==> src/rtl/wca_pulse_pkg.sv <==
// Shared state encoding and length helper for the synchronizing pulse generator.
package wca_pulse_pkg;

    typedef enum logic [1:0] {
        ST_IDLE = 2'd0,
        ST_HIGH = 2'd1,
        ST_LOW  = 2'd2
    } pulse_state_e;

    localparam int LEN_MAX_WIDTH = 32;

    // A programmed length of 0 behaves exactly like a length of 1.
    function automatic logic [LEN_MAX_WIDTH-1:0] clamp_len(input logic [LEN_MAX_WIDTH-1:0] len);
        logic [LEN_MAX_WIDTH-1:0] res;
        if (len == 32'd0) begin
            res = 32'd1;
        end else begin
            res = len;
        end
        return res;
    endfunction

endpackage

==> src/rtl/wca_phase_timer.sv <==
// Loadable down-counter timing one HIGH or LOW phase; zero_o marks the final cycle.
module wca_phase_timer #(
    parameter int CNT_WIDTH = 8
) (
    input  logic                 clk,
    input  logic                 reset_n,
    input  logic                 load_i,
    input  logic [CNT_WIDTH-1:0] load_val_i,
    output logic [CNT_WIDTH-1:0] count_o,
    output logic                 zero_o
);

    logic [CNT_WIDTH-1:0] cnt_q;
    logic [CNT_WIDTH-1:0] cnt_d;

    // Next count: load wins, otherwise count down and hold at zero.
    always_comb begin
        cnt_d = cnt_q;
        if (load_i) begin
            cnt_d = load_val_i;
        end else if (cnt_q != '0) begin
            cnt_d = cnt_q - CNT_WIDTH'(1);
        end else begin
            cnt_d = cnt_q;
        end
    end

    // Counter register.
    always_ff @(posedge clk or negedge reset_n) begin
        if (!reset_n) begin
            cnt_q <= '0;
        end else begin
            cnt_q <= cnt_d;
        end
    end

    assign count_o = cnt_q;
    assign zero_o  = (cnt_q == '0);

endmodule

==> src/rtl/wca_synch_pulse_gen.sv <==
// Stretches event strobes into pulses with programmable high time and low gap.
// Define WCA_PULSE_QUEUE_EN to queue triggers that arrive while a pulse is in progress.
module wca_synch_pulse_gen
    import wca_pulse_pkg::*;
#(
    parameter int CNT_WIDTH  = 8,
    parameter int PEND_WIDTH = 4
) (
    input  logic                  clk,
    input  logic                  reset_n,
    input  logic                  trig,
    input  logic [CNT_WIDTH-1:0]  high_len,
    input  logic [CNT_WIDTH-1:0]  low_len,
    input  logic                  clr_ovf,
    output logic                  out,
    output logic                  busy,
    output logic                  done,
    output logic [PEND_WIDTH-1:0] pending,
    output logic                  overflow
);

    pulse_state_e         state_q, state_d;
    logic [CNT_WIDTH-1:0] low_m1_q, low_m1_d;
    logic                 out_q, busy_q, done_q, ovf_q;
    logic                 done_d, ovf_d;
    logic                 tmr_load_s, tmr_zero_s;
    logic [CNT_WIDTH-1:0] tmr_val_s, tmr_cnt_s;
    logic [CNT_WIDTH-1:0] high_m1_s, low_in_m1_s;
    logic                 ready_s, start_s, loss_s;

    assign high_m1_s   = CNT_WIDTH'(clamp_len(LEN_MAX_WIDTH'(high_len)) - 32'd1);
    assign low_in_m1_s = CNT_WIDTH'(clamp_len(LEN_MAX_WIDTH'(low_len)) - 32'd1);
    assign ready_s     = (state_q == ST_IDLE) || ((state_q == ST_LOW) && tmr_zero_s);

`ifdef WCA_PULSE_QUEUE_EN
    logic [PEND_WIDTH-1:0] pend_q, pend_d;
    logic                  pend_nz_s, deq_s, enq_s, full_s;

    // Queued events are served first; a trig that does not start directly is enqueued.
    assign pend_nz_s = (pend_q != '0);
    assign full_s    = (pend_q == '1);
    assign deq_s     = ready_s && pend_nz_s;
    assign start_s   = ready_s && (trig || pend_nz_s);
    assign enq_s     = trig && !(ready_s && !pend_nz_s);
    assign loss_s    = enq_s && !deq_s && full_s;

    // Pending count: saturating, simultaneous enqueue and dequeue cancel.
    always_comb begin
        pend_d = pend_q;
        if (enq_s && !deq_s && !full_s) begin
            pend_d = pend_q + PEND_WIDTH'(1);
        end else if (deq_s && !enq_s) begin
            pend_d = pend_q - PEND_WIDTH'(1);
        end else begin
            pend_d = pend_q;
        end
    end

    // Pending count register.
    always_ff @(posedge clk or negedge reset_n) begin
        if (!reset_n) begin
            pend_q <= '0;
        end else begin
            pend_q <= pend_d;
        end
    end

    assign pending = pend_q;
`else
    assign start_s = ready_s && trig;
    assign loss_s  = trig && !ready_s;
    assign pending = '0;
`endif

    wca_phase_timer #(.CNT_WIDTH(CNT_WIDTH)) u_timer (
        .clk        (clk),
        .reset_n    (reset_n),
        .load_i     (tmr_load_s),
        .load_val_i (tmr_val_s),
        .count_o    (tmr_cnt_s),
        .zero_o     (tmr_zero_s)
    );

    // Phase sequencing; done is precomputed so it lands on the final LOW cycle.
    always_comb begin
        state_d    = state_q;
        low_m1_d   = low_m1_q;
        tmr_load_s = 1'b0;
        tmr_val_s  = '0;
        done_d     = 1'b0;
        case (state_q)
            ST_IDLE, ST_LOW: begin
                if (ready_s && start_s) begin
                    state_d    = ST_HIGH;
                    tmr_load_s = 1'b1;
                    tmr_val_s  = high_m1_s;
                    low_m1_d   = low_in_m1_s;
                end else if (ready_s) begin
                    state_d = ST_IDLE;
                end else begin
                    done_d = (tmr_cnt_s == CNT_WIDTH'(1));
                end
            end
            ST_HIGH: begin
                if (tmr_zero_s) begin
                    state_d    = ST_LOW;
                    tmr_load_s = 1'b1;
                    tmr_val_s  = low_m1_q;
                    done_d     = (low_m1_q == '0);
                end else begin
                    state_d = ST_HIGH;
                end
            end
            default: begin
                state_d = ST_IDLE;
            end
        endcase
    end

    // A loss in the same cycle as a clear keeps the flag set.
    always_comb begin
        ovf_d = ovf_q;
        if (loss_s) begin
            ovf_d = 1'b1;
        end else if (clr_ovf) begin
            ovf_d = 1'b0;
        end else begin
            ovf_d = ovf_q;
        end
    end

    // State and registered outputs.
    always_ff @(posedge clk or negedge reset_n) begin
        if (!reset_n) begin
            state_q  <= ST_IDLE;
            low_m1_q <= '0;
            out_q    <= 1'b0;
            busy_q   <= 1'b0;
            done_q   <= 1'b0;
            ovf_q    <= 1'b0;
        end else begin
            state_q  <= state_d;
            low_m1_q <= low_m1_d;
            out_q    <= (state_d == ST_HIGH);
            busy_q   <= (state_d != ST_IDLE);
            done_q   <= done_d;
            ovf_q    <= ovf_d;
        end
    end

    assign out      = out_q;
    assign busy     = busy_q;
    assign done     = done_q;
    assign overflow = ovf_q;

endmodule

==> config.mk <==
export PLATFORM = asap7
export DESIGN_NAME = wca_synch_pulse_gen
export DESIGN_NICKNAME = d
export VERILOG_FILES = /design/src/rtl/wca_pulse_pkg.sv /design/src/rtl/wca_phase_timer.sv /design/src/rtl/wca_synch_pulse_gen.sv
export SDC_FILE = /design/constraint.sdc
export NUM_CORES = 1
export LEC_CHECK = 0
export ABC_AREA = 1
export BUFFER_PORTS_ARGS = -buffer_cell BUFx2_ASAP7_75t_R
export CAP_MARGIN = 20
export CELL_PAD_IN_SITES_DETAIL_PLACEMENT = 1
export CELL_PAD_IN_SITES_GLOBAL_PLACEMENT = 1
export CORE_AREA = 2 2 8.1 11.2
export CORNER = TC
export CTS_BUF_LIST = BUFx4_ASAP7_75t_R BUFx8_ASAP7_75t_R BUFx16f_ASAP7_75t_R
export CTS_CLUSTER_DIAMETER = 5
export CTS_CLUSTER_SIZE = 12
export DETAILED_ROUTE_END_ITERATION = 10
export DIE_AREA = 0 0 10.1 13.2
export PLACE_DENSITY = 0.87
export RECOVER_POWER = 25
export SYNTH_ARGS = -nofsm -noshare
export SYNTH_HDL_FRONTEND = slang
export SYNTH_SLANG_ARGS = --single-unit
==> constraint.sdc <==
# times in ps, capacitances in fF
create_clock -name clk -period 330 [get_ports clk]
set_input_delay 16.5 -clock clk [delete_from_list [all_inputs] [get_ports clk]]
set_output_delay 16.5 -clock clk [all_outputs]
set_load 1 [all_outputs]
* Word level (Yosys, flattened, before mapping)
Index checks and enable logic that the tools add are counted.
Storage, ports and cells: register bits 22
Cells by class: add/subtract/negate cells 3, equality and inequality tests 4, reductions and logical operators 17, muxes and demuxes 20
Operators with widths (number):
- two-way mux 8 bit | 6
- zero test 8 bit | 4
- subtractor 8 x 1 -> 8 bit (second input constant) | 3
- case mux 8 bit (2 select lines) | 1
- == test 8 x 1 -> 1 bit (second input constant) | 1
- nonzero test 8 bit | 1
- two-way mux 1 bit | 7
- two-way mux 2 bit | 3
- nonzero test 2 bit | 3
- == test 2 x 1 -> 1 bit (second input constant) | 2
- logical AND 1 bit | 4
- case mux 1 bit (2 select lines) | 2
- case mux 2 bit (2 select lines) | 1
- == test 2 bit (second input constant) | 1
- zero test 2 bit | 1
- AND reduction 2 bit | 1
- OR reduction 2 bit | 1
- zero test 1 bit | 1
- logical OR 1 bit | 1

* Logic depth before layout (Yosys ltp)
Gate-level depths: netlist of run 1.
depth in word-level cells 8, mapped depth 8

* By module
Synthesis of run 1 repeated with hierarchy kept, for this count alone.
Second synthesis, totals: cells, all modules 208, area, all modules 25.282 µm²
Modules (own cells, without submodules):
- wca_synch_pulse_gen | area an instance 17.044 µm², cells each 146, seq. area each 4.928 µm², times used 1
- wca_phase_timer | area an instance 8.238 µm², cells each 62, seq. area each 3.033 µm², times used 1

* Worst setup path after synthesis of run 1
Ideal clock, no wire load.
path type register to register, start point register u_timer.cnt_q[0] (netlist: u_timer.count_o[0]), end point register u_timer.cnt_q[6] (netlist: u_timer.count_o[6]), cell stages (with the launch flop) 9, setup slack 48.2 ps, buffers on the path 1, period minus slack after synthesis 281.8 ps, setup time 8.6 ps, arrival time 273.2 ps, cell sequence DFFASRHQNx1 -> NAND2x2 -> NOR2x2 -> NAND2x2 -> AOI21x1 -> AOI21x1 -> AND2x4 -> BUFx12f -> AOI21x1
Between the ends: longest elaborated chain between the ends 8, elaborated cells on any way between the ends 16
Ends and longest elaborated chain:
- from (decl) | line wca_phase_timer.sv:13 | logic [CNT_WIDTH-1:0] cnt_q;
- from (signal assigned) | line wca_phase_timer.sv:33 | cnt_q <= cnt_d;
- zero test 8 bit | line wca_phase_timer.sv:38 | assign zero_o = (cnt_q == '0);
- logical AND 1 bit | line wca_synch_pulse_gen.sv:33 | assign ready_s = (state_q == ST_IDLE) || ((state_q == ST_LOW) && tmr_zero_s);
- logical OR 1 bit | line wca_synch_pulse_gen.sv:33
- logical AND 1 bit | line wca_synch_pulse_gen.sv:70 | assign start_s = ready_s && trig;
- logical AND 1 bit | line wca_synch_pulse_gen.sv:93 | if (ready_s && start_s) begin
- two-way mux 8 bit or two-way mux 1 bit (tied branches) | line wca_synch_pulse_gen.sv:93
- case mux 8 bit (2 select lines) or case mux 1 bit (2 select lines) (tied branches) | line wca_synch_pulse_gen.sv:91 | case (state_q)
- two-way mux 8 bit or nonzero test 2 bit (tied branches)
Parallel ways exist; a longest one is shown, timed or not. The select of a mux whose other input is x is not followed. A chain may end at the register's enable or synchronous reset.

* Worst setup path in the final report of run 1
start point register u_timer.cnt_q[0] (netlist: u_timer.count_o[0]), end point register u_timer.cnt_q[7] (netlist: u_timer.count_o[7])
The elaborated chain is that of the path after synthesis.

==> summary.txt, run 1 <==
Synthesis
  • Area leader, netlist: DFFASRHQNx1
  • Ys flop type: DFFASRHQNx1
  • Top cells by area, synth: DFFASRHQNx1, AOI21x1, NOR2x1
  • Compound-Gate Fraction of Synth Area: 22.3%
  • Synth Register Bits: 21
  • Syn Inst Count: roughly 190
  • Largest family of logic cells by synthesized area: simple AND/OR/NAND/NOR gates
  • Synth cell types: 26
  • Top-count cell post-synth: INVx1
  • Post-synthesis sequential area ratio: roughly a third
  • Synthesized cell area: between 20 and 25 sq um
  • Synth warn: 1
  • Top post-synthesis cells by count: INVx1, AOI21x1, DFFASRHQNx1
  • Syn avg cell area: roughly 0.13 sq um
  • Adder-Cell Fraction of Synth Area: 0%
  • XOR/XNOR Fraction of Synth Area: under 10%
  • Async SR Flop Fraction: 100%
  • Top cell type's share of synthesized area: between 30% and 40%
  • Simple-gate share of the synthesized area: a little over a quarter

Global route
  • First-pass GRT wire length: roughly 770 um
  • Vias in the first global route: between 1500 and 2000
  • Total grt overflow: 0
  • Largest net degree at the start of global routing: 22
  • GRT Overall Usage: between 4 and 5%

Placed design
  • IO buf count: 23
  • Final HPWL from detailed placement: approximately 380 um
  • Gpl congestion: just over 0.5
  • DP Area: ~28 sq um
  • Pre-CTS WS: approximately 40 ps

Status
  • Status: finished clean

Hold path
  • Hold Path Class: in2reg
  • Hold Path Origin: low_len[4]
  • Worst Hold Endpoint: low_m1_q[5]
  • Hold depth: 4

Route
  • Final WL: around 450 um
  • Pre-Repair DR Iteration Count: 4
  • Routed length per instance: 1.48 um
  • Routed M2 length: 135 um
  • M4 routed WL: 28 um
  • Vias/cell: 5.22
  • Routed length on M3: between 200 and 300 um
  • 1st-iter DRT viols: 13
  • Via count: 1603
  • Remaining antenna violation count: 0
  • # DRC: 0

Clock tree
  • Clock latency on the worst-skew pair: roughly 53 ps
  • # hold bufs at CTS: 12
  • CTS clock-pin slew for the worst setup and hold paths: around 24 ps
  • Clock Path Buffers: 2
  • Post-CTS setup repair buffer count: 0
  • CTS HTree Levels: 1
  • CTS tree: built
  • Inserted Clock Buffers: 3
  • Post-CTS Resized: 0
  • Root buffer cell: BUFx4
  • Num Clock Sinks: 21

Die
  • I/O Pins: 28
  • Die Ht: about 13 um
  • Die area: roughly 130 sq um
  • Initial core utilization: a little over two fifths
  • CORE AREA: between 50 and 60 sq um
  • Die X: a little over 10 um
  • Standard-cell row count: 33

Power
  • PD cells: ~14000 nW/um^2
  • VDD IR max: between 2 and 3 mV
  • Leak: 18.8 nW

Worst setup path
  • CP Capture Type: register
  • Crit Reg-Reg Endpoint: u_timer.count_o[7]
  • CP startpoint kind: register
  • Worst setup path start: u_timer.count_o[0]
  • Req. time, crit path: about 380 ps
  • RR Startpoint: u_timer.count_o[0]
  • CP arrival: 341 ps
  • R2R cell count: 7
  • FF-to-FF setup slack: roughly 37 ps
  • Crit path max fanout: 9
  • CP Class: reg2reg

Final layout
  • Share of cells above drive strength 1: about a third
  • N_diodes: 0
  • Final #Nets: 262
  • Layout area overhead: 22.4%
  • Post-route cell area: between 20 and 30 sq um

STA
  • Clock Skew: approximately 2.8 ps
  • Max Slew Vio Count: 0
  • Fmax: ~3400 MHz
  • Worst slew pin tran: between 90 and 100 ps
  • Crit path time final: 293 ps
  • Final TNS setup: 0 ps
  • RSZ-0062 raised after global routing: false
  • Fin. Hold Viols: 0
  • Fin crit share: about nine tenths
  • Worst setup margin: between 30 and 40 ps
  • Max-slew headroom at the worst pin: 70.1%
  • Setup Viol. Count Final: 0
  • Hold WS: around 1.4 ps

Job
  • Max-cap check violation count: 0
==> registers in the layout, summed over array words and instances, names as in the netlist <==
register / cells
busy: 1
state_q: 2
low_m1_q: 8
done: 1
overflow: 1
u_timer.count_o: 8
==> per-layer routing <==
layer  share of wire [%]  vias up  track usage (%)
M1                     -      661                -
M2                    30      857             7.28
M3                    58       63             10.4
M4                   6.2       22             1.05
M5                   6.2        0             2.18
M6                     0        0                0
M7                     0        -                0
==> worst max path at each step <==
stage / to / slack (ps) / cells past startpoint
after floorplan: u_timer.count_o[6] / 48 / 8
after global placement: u_timer.count_o[6] / 45 / 7
after detailed placement: u_timer.count_o[5] / 40 / 7
after CTS: u_timer.count_o[5] / 36 / 7
after global routing: u_timer.count_o[7] / 27 / 7
final: u_timer.count_o[7] / 37 / 7
==> cell usage in the layout (no fill, tap or decap) <==
| cell | netlist | routed |
|---|---|---|
| INVx2 | 1 | 1 |
| NAND2x1 | 12 | 12 |
| AND3x1 | 1 | 1 |
| DFFASRHQNx1 | 21 | 21 |
| NOR2x2 | 2 | 2 |
| AOI21x1 | 26 | 26 |
| NOR2x1 | 19 | 19 |
| OAI22x1 | 1 | 1 |
| OA21x2 | 2 | 2 |
| TIEHIx1 | 1 | 21 |
| OAI21x1 | 9 | 9 |
| NOR3x1 | 5 | 5 |
| AND4x1 | 2 | 2 |
| BUFx4 | 0 | 3 |
| INVx1 | 32 | 32 |
| NAND2x2 | 3 | 3 |
| AO21x1 | 8 | 8 |
| XOR2x2 | 6 | 6 |
| AO32x1 | 1 | 1 |
| TIELOx1 | 1 | 4 |
| BUFx2 | 7 | 35 |
| XNOR2x2 | 4 | 4 |
| AND2x4 | 1 | 1 |
| AND2x2 | 16 | 16 |
| INVx4 | 0 | 1 |
| NAND3x1 | 1 | 1 |
| OR3x1 | 2 | 2 |
| BUFx3 | 0 | 2 |
==> cells by family (layout without fill, tap and decap cells) <==
kind of cell / Yosys count / after routing
xor+xnor: 10 / 10
simple gates: 64 / 64
other cells: 2 / 25
flops: 21 / 21
compound gates: 47 / 47
buf+inv: 41 / 74
==> cell type report <==
class	count	area, sq um
Timing Repair Buffer	37	2.73
Fill cell	408	25.1
Tie cell	25	1.09
Tap cell	66	1.92
Clock inverter	1	0.0875
Inverter	33	1.46
Clock buffer	3	0.306
Multi-Input combinational cell	121	13.3
Sequential cell	21	7.96
==> per-stage QoR <==
stage,power [mW],utilization [%],std cells
final,0.408,53.5,307
after global routing,0.426,53.5,307
after CTS,0.411,53.5,307
after detailed placement,0.365,51.1,291
after global placement,0.362,51.1,291
after floorplan,0.336,-,208
==> critical path, stage by stage, from the launching register on <==
cell	delay (ps)
DFFASRHQNx1	81
NAND2x2	33
NOR2x2	25
NAND2x2	20
AOI21x1	18
AOI21x1	51
AND2x4	45
AOI21x1	13
==> power breakdown <==
part	total, mW	switching [mW]	internal [mW]
Clock	0.0431	0.0251	0.0180
Combinational	0.212	0.114	0.0980
Sequential	0.152	0.0314	0.121
(Power assumes the default switching activity.)
==> inputs of run 2 (changes only) <==
ABC_AREA = default   (was 1)
CORE_AREA = 2 2 8.6 12   (was 2 2 8.1 11.2)
DIE_AREA = 0 0 10.6 14   (was 0 0 10.1 13.2)
PLACE_DENSITY = 0.74   (was 0.87)
SYNTH_HIERARCHICAL = 1   (was default)
SYNTH_MINIMUM_KEEP_SIZE = 0   (was default)
==> run 2 against run 1 <==
Effect of this change:
- global-route usage grew 0.19 points
- cell count is 2.3% higher
- combinational power is 91% lower
- sequential power fell by 67%
- largest cell class unchanged
- clock-buffer cell count is the same
- critical endpoint is now u_timer/count_o[2]
- clock power shrank 3%
- critical path type unchanged
- synthesized cell count shrank 4.3%
- setup slack worse by 24 ps
==> summary.txt, run 2 <==
Global route
  • Largest net degree at the start of global routing: 22
  • GR Layer Usage M2: between 7 and 8%
  • GRT Overall Usage: 4.56%
  • Vias in the first global route: ~1800
  • M3 GRT Util: roughly 11%
  • Total grt overflow: 0
  • Most Used Layer, Global Route: M3
  • First-pass GRT wire length: around 870 um
  • M4 GRT Util: roughly 1.9%

Clock tree
  • CTS clock-pin slew for the worst setup and hold paths: about 24 ps
  • CTS HTree Levels: 1
  • Clock Path Buffers: 2
  • Num Clock Sinks: 21
  • CTS tree: built
  • Post-CTS setup repair buffer count: 0
  • Clock latency on the worst-skew pair: around 53 ps
  • Inserted Clock Buffers: 3
  • Root buffer cell: BUFx4

Placed design
  • IO buf count: 23
  • Gpl congestion: 0.553
  • Final HPWL from detailed placement: approximately 450 um

STA
  • RSZ-0062 raised after global routing: false
  • Fin crit share: just under 100%
  • Fmax: 3160 MHz
  • Fin. Hold Viols: 0
  • Final TNS setup: 0 ps
  • Clock Skew: approximately 2.8 ps
  • Max Slew Vio Count: 0
  • Worst slew pin tran: between 90 and 100 ps
  • Max-slew headroom at the worst pin: a little under three quarters
  • Setup Viol. Count Final: 0
  • Crit path time final: about 320 ps

Route
  • M4 routed WL: 42 um
  • Routed length on M3: 303 um
  • Pre-Repair DR Iteration Count: 2
  • Vias/cell: 5.68
  • Final WL: between 500 and 600 um
  • # DRC: 0
  • Via count: between 1500 and 2000
  • 1st-iter DRT viols: 38
  • Remaining antenna violation count: 0
  • Routed M2 length: roughly 160 um
  • Routed length per instance: around 1.7 um

Worst setup path
  • Crit path max fanout: 10
  • CP arrival: 368 ps
  • CP Capture Type: register
  • CP startpoint kind: register
  • Req. time, crit path: between 300 and 400 ps
  • CP Class: reg2reg

Final layout
  • Footprint of the multi-input gates: 11.7 sq um
  • Core Util, Final: 44.6%
  • Sequential cell area: between 7 and 8 sq um
  • Final #Nets: between 200 and 300
  • Share of cells above drive strength 1: a little over a third
  • Most frequent cells in the layout: INVx1, BUFx2, DFFASRHQNx1, TIEHIx1
  • N_diodes: 0
  • Fillcell total: approximately 450
  • Most common cell after layout, fill and taps aside: INVx1
  • Layout area overhead: 29.9%

Hold path
  • Hold Path Class: in2reg

Die
  • Die X: between 10 and 15 um
  • Die area: 148 sq um
  • Standard-cell row count: 36
  • I/O Pins: 28
  • Die Ht: 14 um
  • Initial core utilization: 34.3%
  • CORE AREA: 63.5 sq um

Synthesis
  • Compound-Gate Fraction of Synth Area: 27.1%
  • Async SR Flop Fraction: 100%
  • Top post-synthesis cells by count: INVx1, DFFASRHQNx1, AO21x1
  • Synthesized cell area: 21.8 sq um
  • Syn avg cell area: ~0.12 sq um
  • Synth Register Bits: 21
  • Area leader, netlist: DFFASRHQNx1
  • Post-synthesis sequential area ratio: a little over a third
  • Adder-Cell Fraction of Synth Area: 0%
  • Largest family of logic cells by synthesized area: compound AO/OA/AOI/OAI gates
  • Synth cell types: 32
  • Top cell type's share of synthesized area: between 30% and 40%
  • Syn Inst Count: around 180
  • Ys flop type: DFFASRHQNx1
  • XOR/XNOR Fraction of Synth Area: about 2.2%
  • Top-count cell post-synth: INVx1
  • Synth warn: 33
  • Top cells by area, synth: DFFASRHQNx1, INVx1, AO21x1
  • Simple-gate share of the synthesized area: between 20% and 30%

Power
  • PD cells: 3910 nW/um^2
  • Leak: 24.0 nW
  • VDD IR max: 1.24 mV
  • Total Power: around 110 uW

Status
  • Status: finished clean

Job
  • Max-cap check violation count: 0
[run 2: cell types whose count changed after synthesis, moves of 5 or more]
cell | previous run | this run
AOI21x1 | 26 | 8
AND2x2 | 16 | 4
NOR2x1 | 19 | 8
OR2x2 | 0 | 8
OA211x2 | 0 | 7
OAI21x1 | 9 | 2
OR4x1 | 0 | 7
AND3x1 | 1 | 7
XOR2x2 | 6 | 0
AO21x1 | 8 | 13
AO32x1 | 1 | 6
NAND2x1 | 12 | 7
NOR3x1 | 5 | 0
[run 2: final timing paths]
check,depth (start not counted),to,start,slack (ps)
setup / recovery,9,u_timer/count_o[2],u_timer/count_o[6],13
hold / removal,3,low_m1_q[4],low_len[4],2
setup reg to reg,9,u_timer/count_o[2],u_timer/count_o[6],13
hold reg to reg,1,low_m1_q[4],low_m1_q[4],67
max in group asynchronous,3,low_m1_q[2],reset_n,304
min in group asynchronous,3,busy,reset_n,3
[run 2: where the power goes]
group / internal [mW] / switching [mW] / total [mW]
sequential: 0.0507 / 0.000194 / 0.0509
combinational: 0.00726 / 0.0110 / 0.0183
clock: 0.0173 / 0.0244 / 0.0418
[run 2: final cells by class]
| type | count | share of cell area, % |
|---|---|---|
| multi-input cells | 110 | 41.3 |
| flip-flops and latches | 21 | 28.1 |
| repair buffers | 46 | 12.5 |
| well taps | 72 | 7.41 |
| inverters | 36 | 5.61 |
| tie cells | 25 | 3.86 |
| clock buffers | 3 | 1.08 |
| clock inverters | 1 | 0.206 |
[run 2: critical path: stages (launching register included)]
cell         delay, ps
DFFASRHQNx1         64
AND4x2              32
NAND2x2             19
INVx2               15
OA211x2             46
BUFx3               32
OA211x2             37
AO21x1              22
AO21x1              22
OA22x2              24
[run 2: stage by stage]
step	instance area (sq um)	std cells	hold slack [ps]	worst slack [ps]
3_5_place_dp	27.3	300	28.9	14.0
6_report	28.3	314	1.52	13.2
4_1_cts	28.3	314	1.38	13.6
3_3_place_gp	27.3	300	28.2	18.3
5_1_grt	28.3	314	2.18	3.43
2_1_floorplan	23.0	199	-4.66	-23.8
[run 2: repair_timing]
item | in CTS | in global routing
resized for setup | 0 | 0
hold buffers | 10 | 0
endpoints found under the hold margin | 26 | 0
[run 2: cell families (layout without fill, tap and decap cells)]
group	count (synthesis)	after routing
buffers and inverters	43	86
DFF	21	21
xor gates and xnor gates	3	3
other	3	25
AOI/OAI and AO/OA	51	51
and+or+nand+nor	56	56
[run 2: per-layer routing]
metal | share of wire (%) | up-vias
M1 | - | 716
M2 | 30 | 990
M3 | 58 | 62
M4 | 8.0 | 17
M5 | 4.4 | 0
M6 | 0 | 0
M7 | 0 | -
==> inputs of run 3 (changes only) <==
==> constraint.sdc (replaced) <==
# times in ps, capacitances in fF
create_clock -name clk -period 330 [get_ports clk]
set_input_delay 0 -clock clk [delete_from_list [all_inputs] [get_ports clk]]
set_output_delay 0 -clock clk [all_outputs]
set_load 1 [all_outputs]
==> run 3 against run 2 <==
Effect of this change:
- setup slack worse by 1.3 ps
- critical path depth stayed put
- flip-flop and latch count stayed put
- sequential share of layout area is 0.70 points lower
- critical endpoint unchanged
- cell count is 3.2% higher
- die area stayed put
- clock power hardly changed
- via count is 2.2% higher
==> summary.txt, run 3 (synthesis results as in run 2) <==
Clock tree
  • Num Clock Sinks: 21
  • Clock latency on the worst-skew pair: around 53 ps
  • CTS clock-pin slew for the worst setup and hold paths: around 24 ps
  • Clock Path Buffers: 2
  • CTS HTree Levels: 1
  • Post-CTS setup repair buffer count: 0
  • Inserted Clock Buffers: 3
  • CTS tree: built
  • Root buffer cell: BUFx4

STA
  • Clock Skew: ~2.7 ps
  • Fin. Hold Viols: 0
  • Fmax: 3140 MHz
  • Fin crit share: a little over nine tenths
  • Worst slew pin tran: ~92 ps
  • Max-slew headroom at the worst pin: 71.2%
  • Max Slew Vio Count: 0
  • Setup Viol. Count Final: 0
  • Worst setup margin: around 12 ps
  • RSZ-0062 raised after global routing: false
  • Crit path time final: approximately 320 ps

Hold path
  • Hold Path Origin: low_len[4]
  • Hold Path Class: in2reg
  • Worst Hold Endpoint: low_m1_q[4]
  • Hold depth: 4

Power
  • Total Power: roughly 110 uW
  • Leak: around 25 nW
  • PD cells: around 3900 nW/um^2
  • VDD IR max: 1.24 mV

Die
  • Die Ht: between 10 and 15 um
  • Die X: about 11 um
  • Standard-cell row count: 36
  • Initial core utilization: around a third
  • Die area: roughly 150 sq um
  • I/O Pins: 28
  • CORE AREA: 63.5 sq um

Placed design
  • IO buf count: 23
  • DP Area: about 27 sq um
  • Final HPWL from detailed placement: about 450 um
  • Pre-CTS WS: 14.0 ps
  • Placed Instances: 300
  • Gpl congestion: ~0.55

Final layout
  • Layout area overhead: 33.3%
  • Share of cells above drive strength 1: a little under two fifths
  • Most common cell after layout, fill and taps aside: BUFx2
  • Final #Nets: between 200 and 300
  • Post-route cell area: between 20 and 30 sq um
  • N_diodes: 0
  • Final std cells w/o fill: approximately 320
  • Most frequent cells in the layout: BUFx2, INVx1, DFFASRHQNx1, TIEHIx1

Worst setup path
  • CP startpoint kind: register
  • RR Startpoint: u_timer/count_o[6]
  • Crit path max fanout: 10
  • Crit Reg-Reg Endpoint: u_timer/count_o[2]
  • CP arrival: 369 ps
  • R2R cell count: 9
  • Req. time, crit path: between 300 and 400 ps
  • CP Class: reg2reg
  • FF-to-FF setup slack: 12 ps
  • CP Capture Type: register

Route
  • Remaining antenna violation count: 0
  • Pre-Repair DR Iteration Count: 2
  • Final WL: 548 um
  • 1st-iter DRT viols: 26
  • Via count: 1824
  • Routed length per instance: ~1.7 um
  • # DRC: 0
  • Vias/cell: 5.63

Global route
  • Most Used Layer, Global Route: M3
  • GR Layer Usage M2: between 7 and 8%
  • GRT Overall Usage: 4.75%
  • Vias in the first global route: around 1900
  • Total grt overflow: 0
  • M4 GRT Util: 1.99%
  • Largest net degree at the start of global routing: 22
  • First-pass GRT wire length: 903 um
  • M3 GRT Util: 11.7%

Status
  • Status: finished clean

Job
  • Max-cap check violation count: 0
## run 3: area by class of cell
class,instances,area [sq um]
fill,454,34.4
timing repair buffer,56,4.27
inverter,36,1.59
clock buffer,3,0.306
clock inverter,1,0.0583
tie,25,1.09
sequential,21,7.96
tap,72,2.10
multi-input combinational,110,11.7
## run 3: critical path, cell delays in order, from the launching register on
cell,delay (ps)
DFFASRHQNx1,64
AND4x2,32
NAND2x2,19
INVx2,15
OA211x2,46
BUFx3,32
OA211x2,37
AO21x1,23
AO21x1,22
OA22x2,24
## run 3: where the power goes
part	switching [mW]	leakage (nW)	internal, mW
registers	0.000197	3.54	0.0507
clock network	0.0243	0.409	0.0173
logic	0.0116	20.7	0.00876
total	0.0361	24.7	0.0768
## run 3: layer usage
| layer | routed length [um] | vias up |
|---|---|---|
| M1 | - | 736 |
| M2 | 158 | 1011 |
| M3 | 321 | 60 |
| M4 | 45 | 17 |
| M5 | 22 | 0 |
| M6 | 0 | 0 |
| M7 | 0 | - |
## run 3: timing repair
item	4_1_cts	5_1_grt
hold buffers	20	0
endpoints found under the setup margin	0	0
hold endpoints to repair	31	0
resized for setup	0	0
## run 3: worst max-delay path by stage
stage	depth (start not counted)	slack [ps]	startpoint	end
2_1_floorplan	10	-24	u_timer/count_o[0]	u_timer/count_o[5]
3_3_place_gp	9	18	u_timer/count_o[6]	u_timer/count_o[2]
5_1_grt	9	3	u_timer/count_o[6]	u_timer/count_o[2]
3_5_place_dp	8	14	u_timer/count_o[6]	u_timer/count_o[5]
4_1_cts	9	14	u_timer/count_o[6]	u_timer/count_o[2]
6_report	9	12	u_timer/count_o[6]	u_timer/count_o[2]
## run 3: through the flow
| stage | TNS, ps | util [%] | hold slack (ps) |
|---|---|---|---|
| floorplan | -32.1 | - | -21.2 |
| global placement | 0 | 42.9 | 11.7 |
| detailed placement | 0 | 42.9 | 12.4 |
| CTS | 0 | 45.8 | 0.00953 |
| global route | 0 | 45.8 | 2.28 |
| finish | 0 | 45.8 | 1.29 |
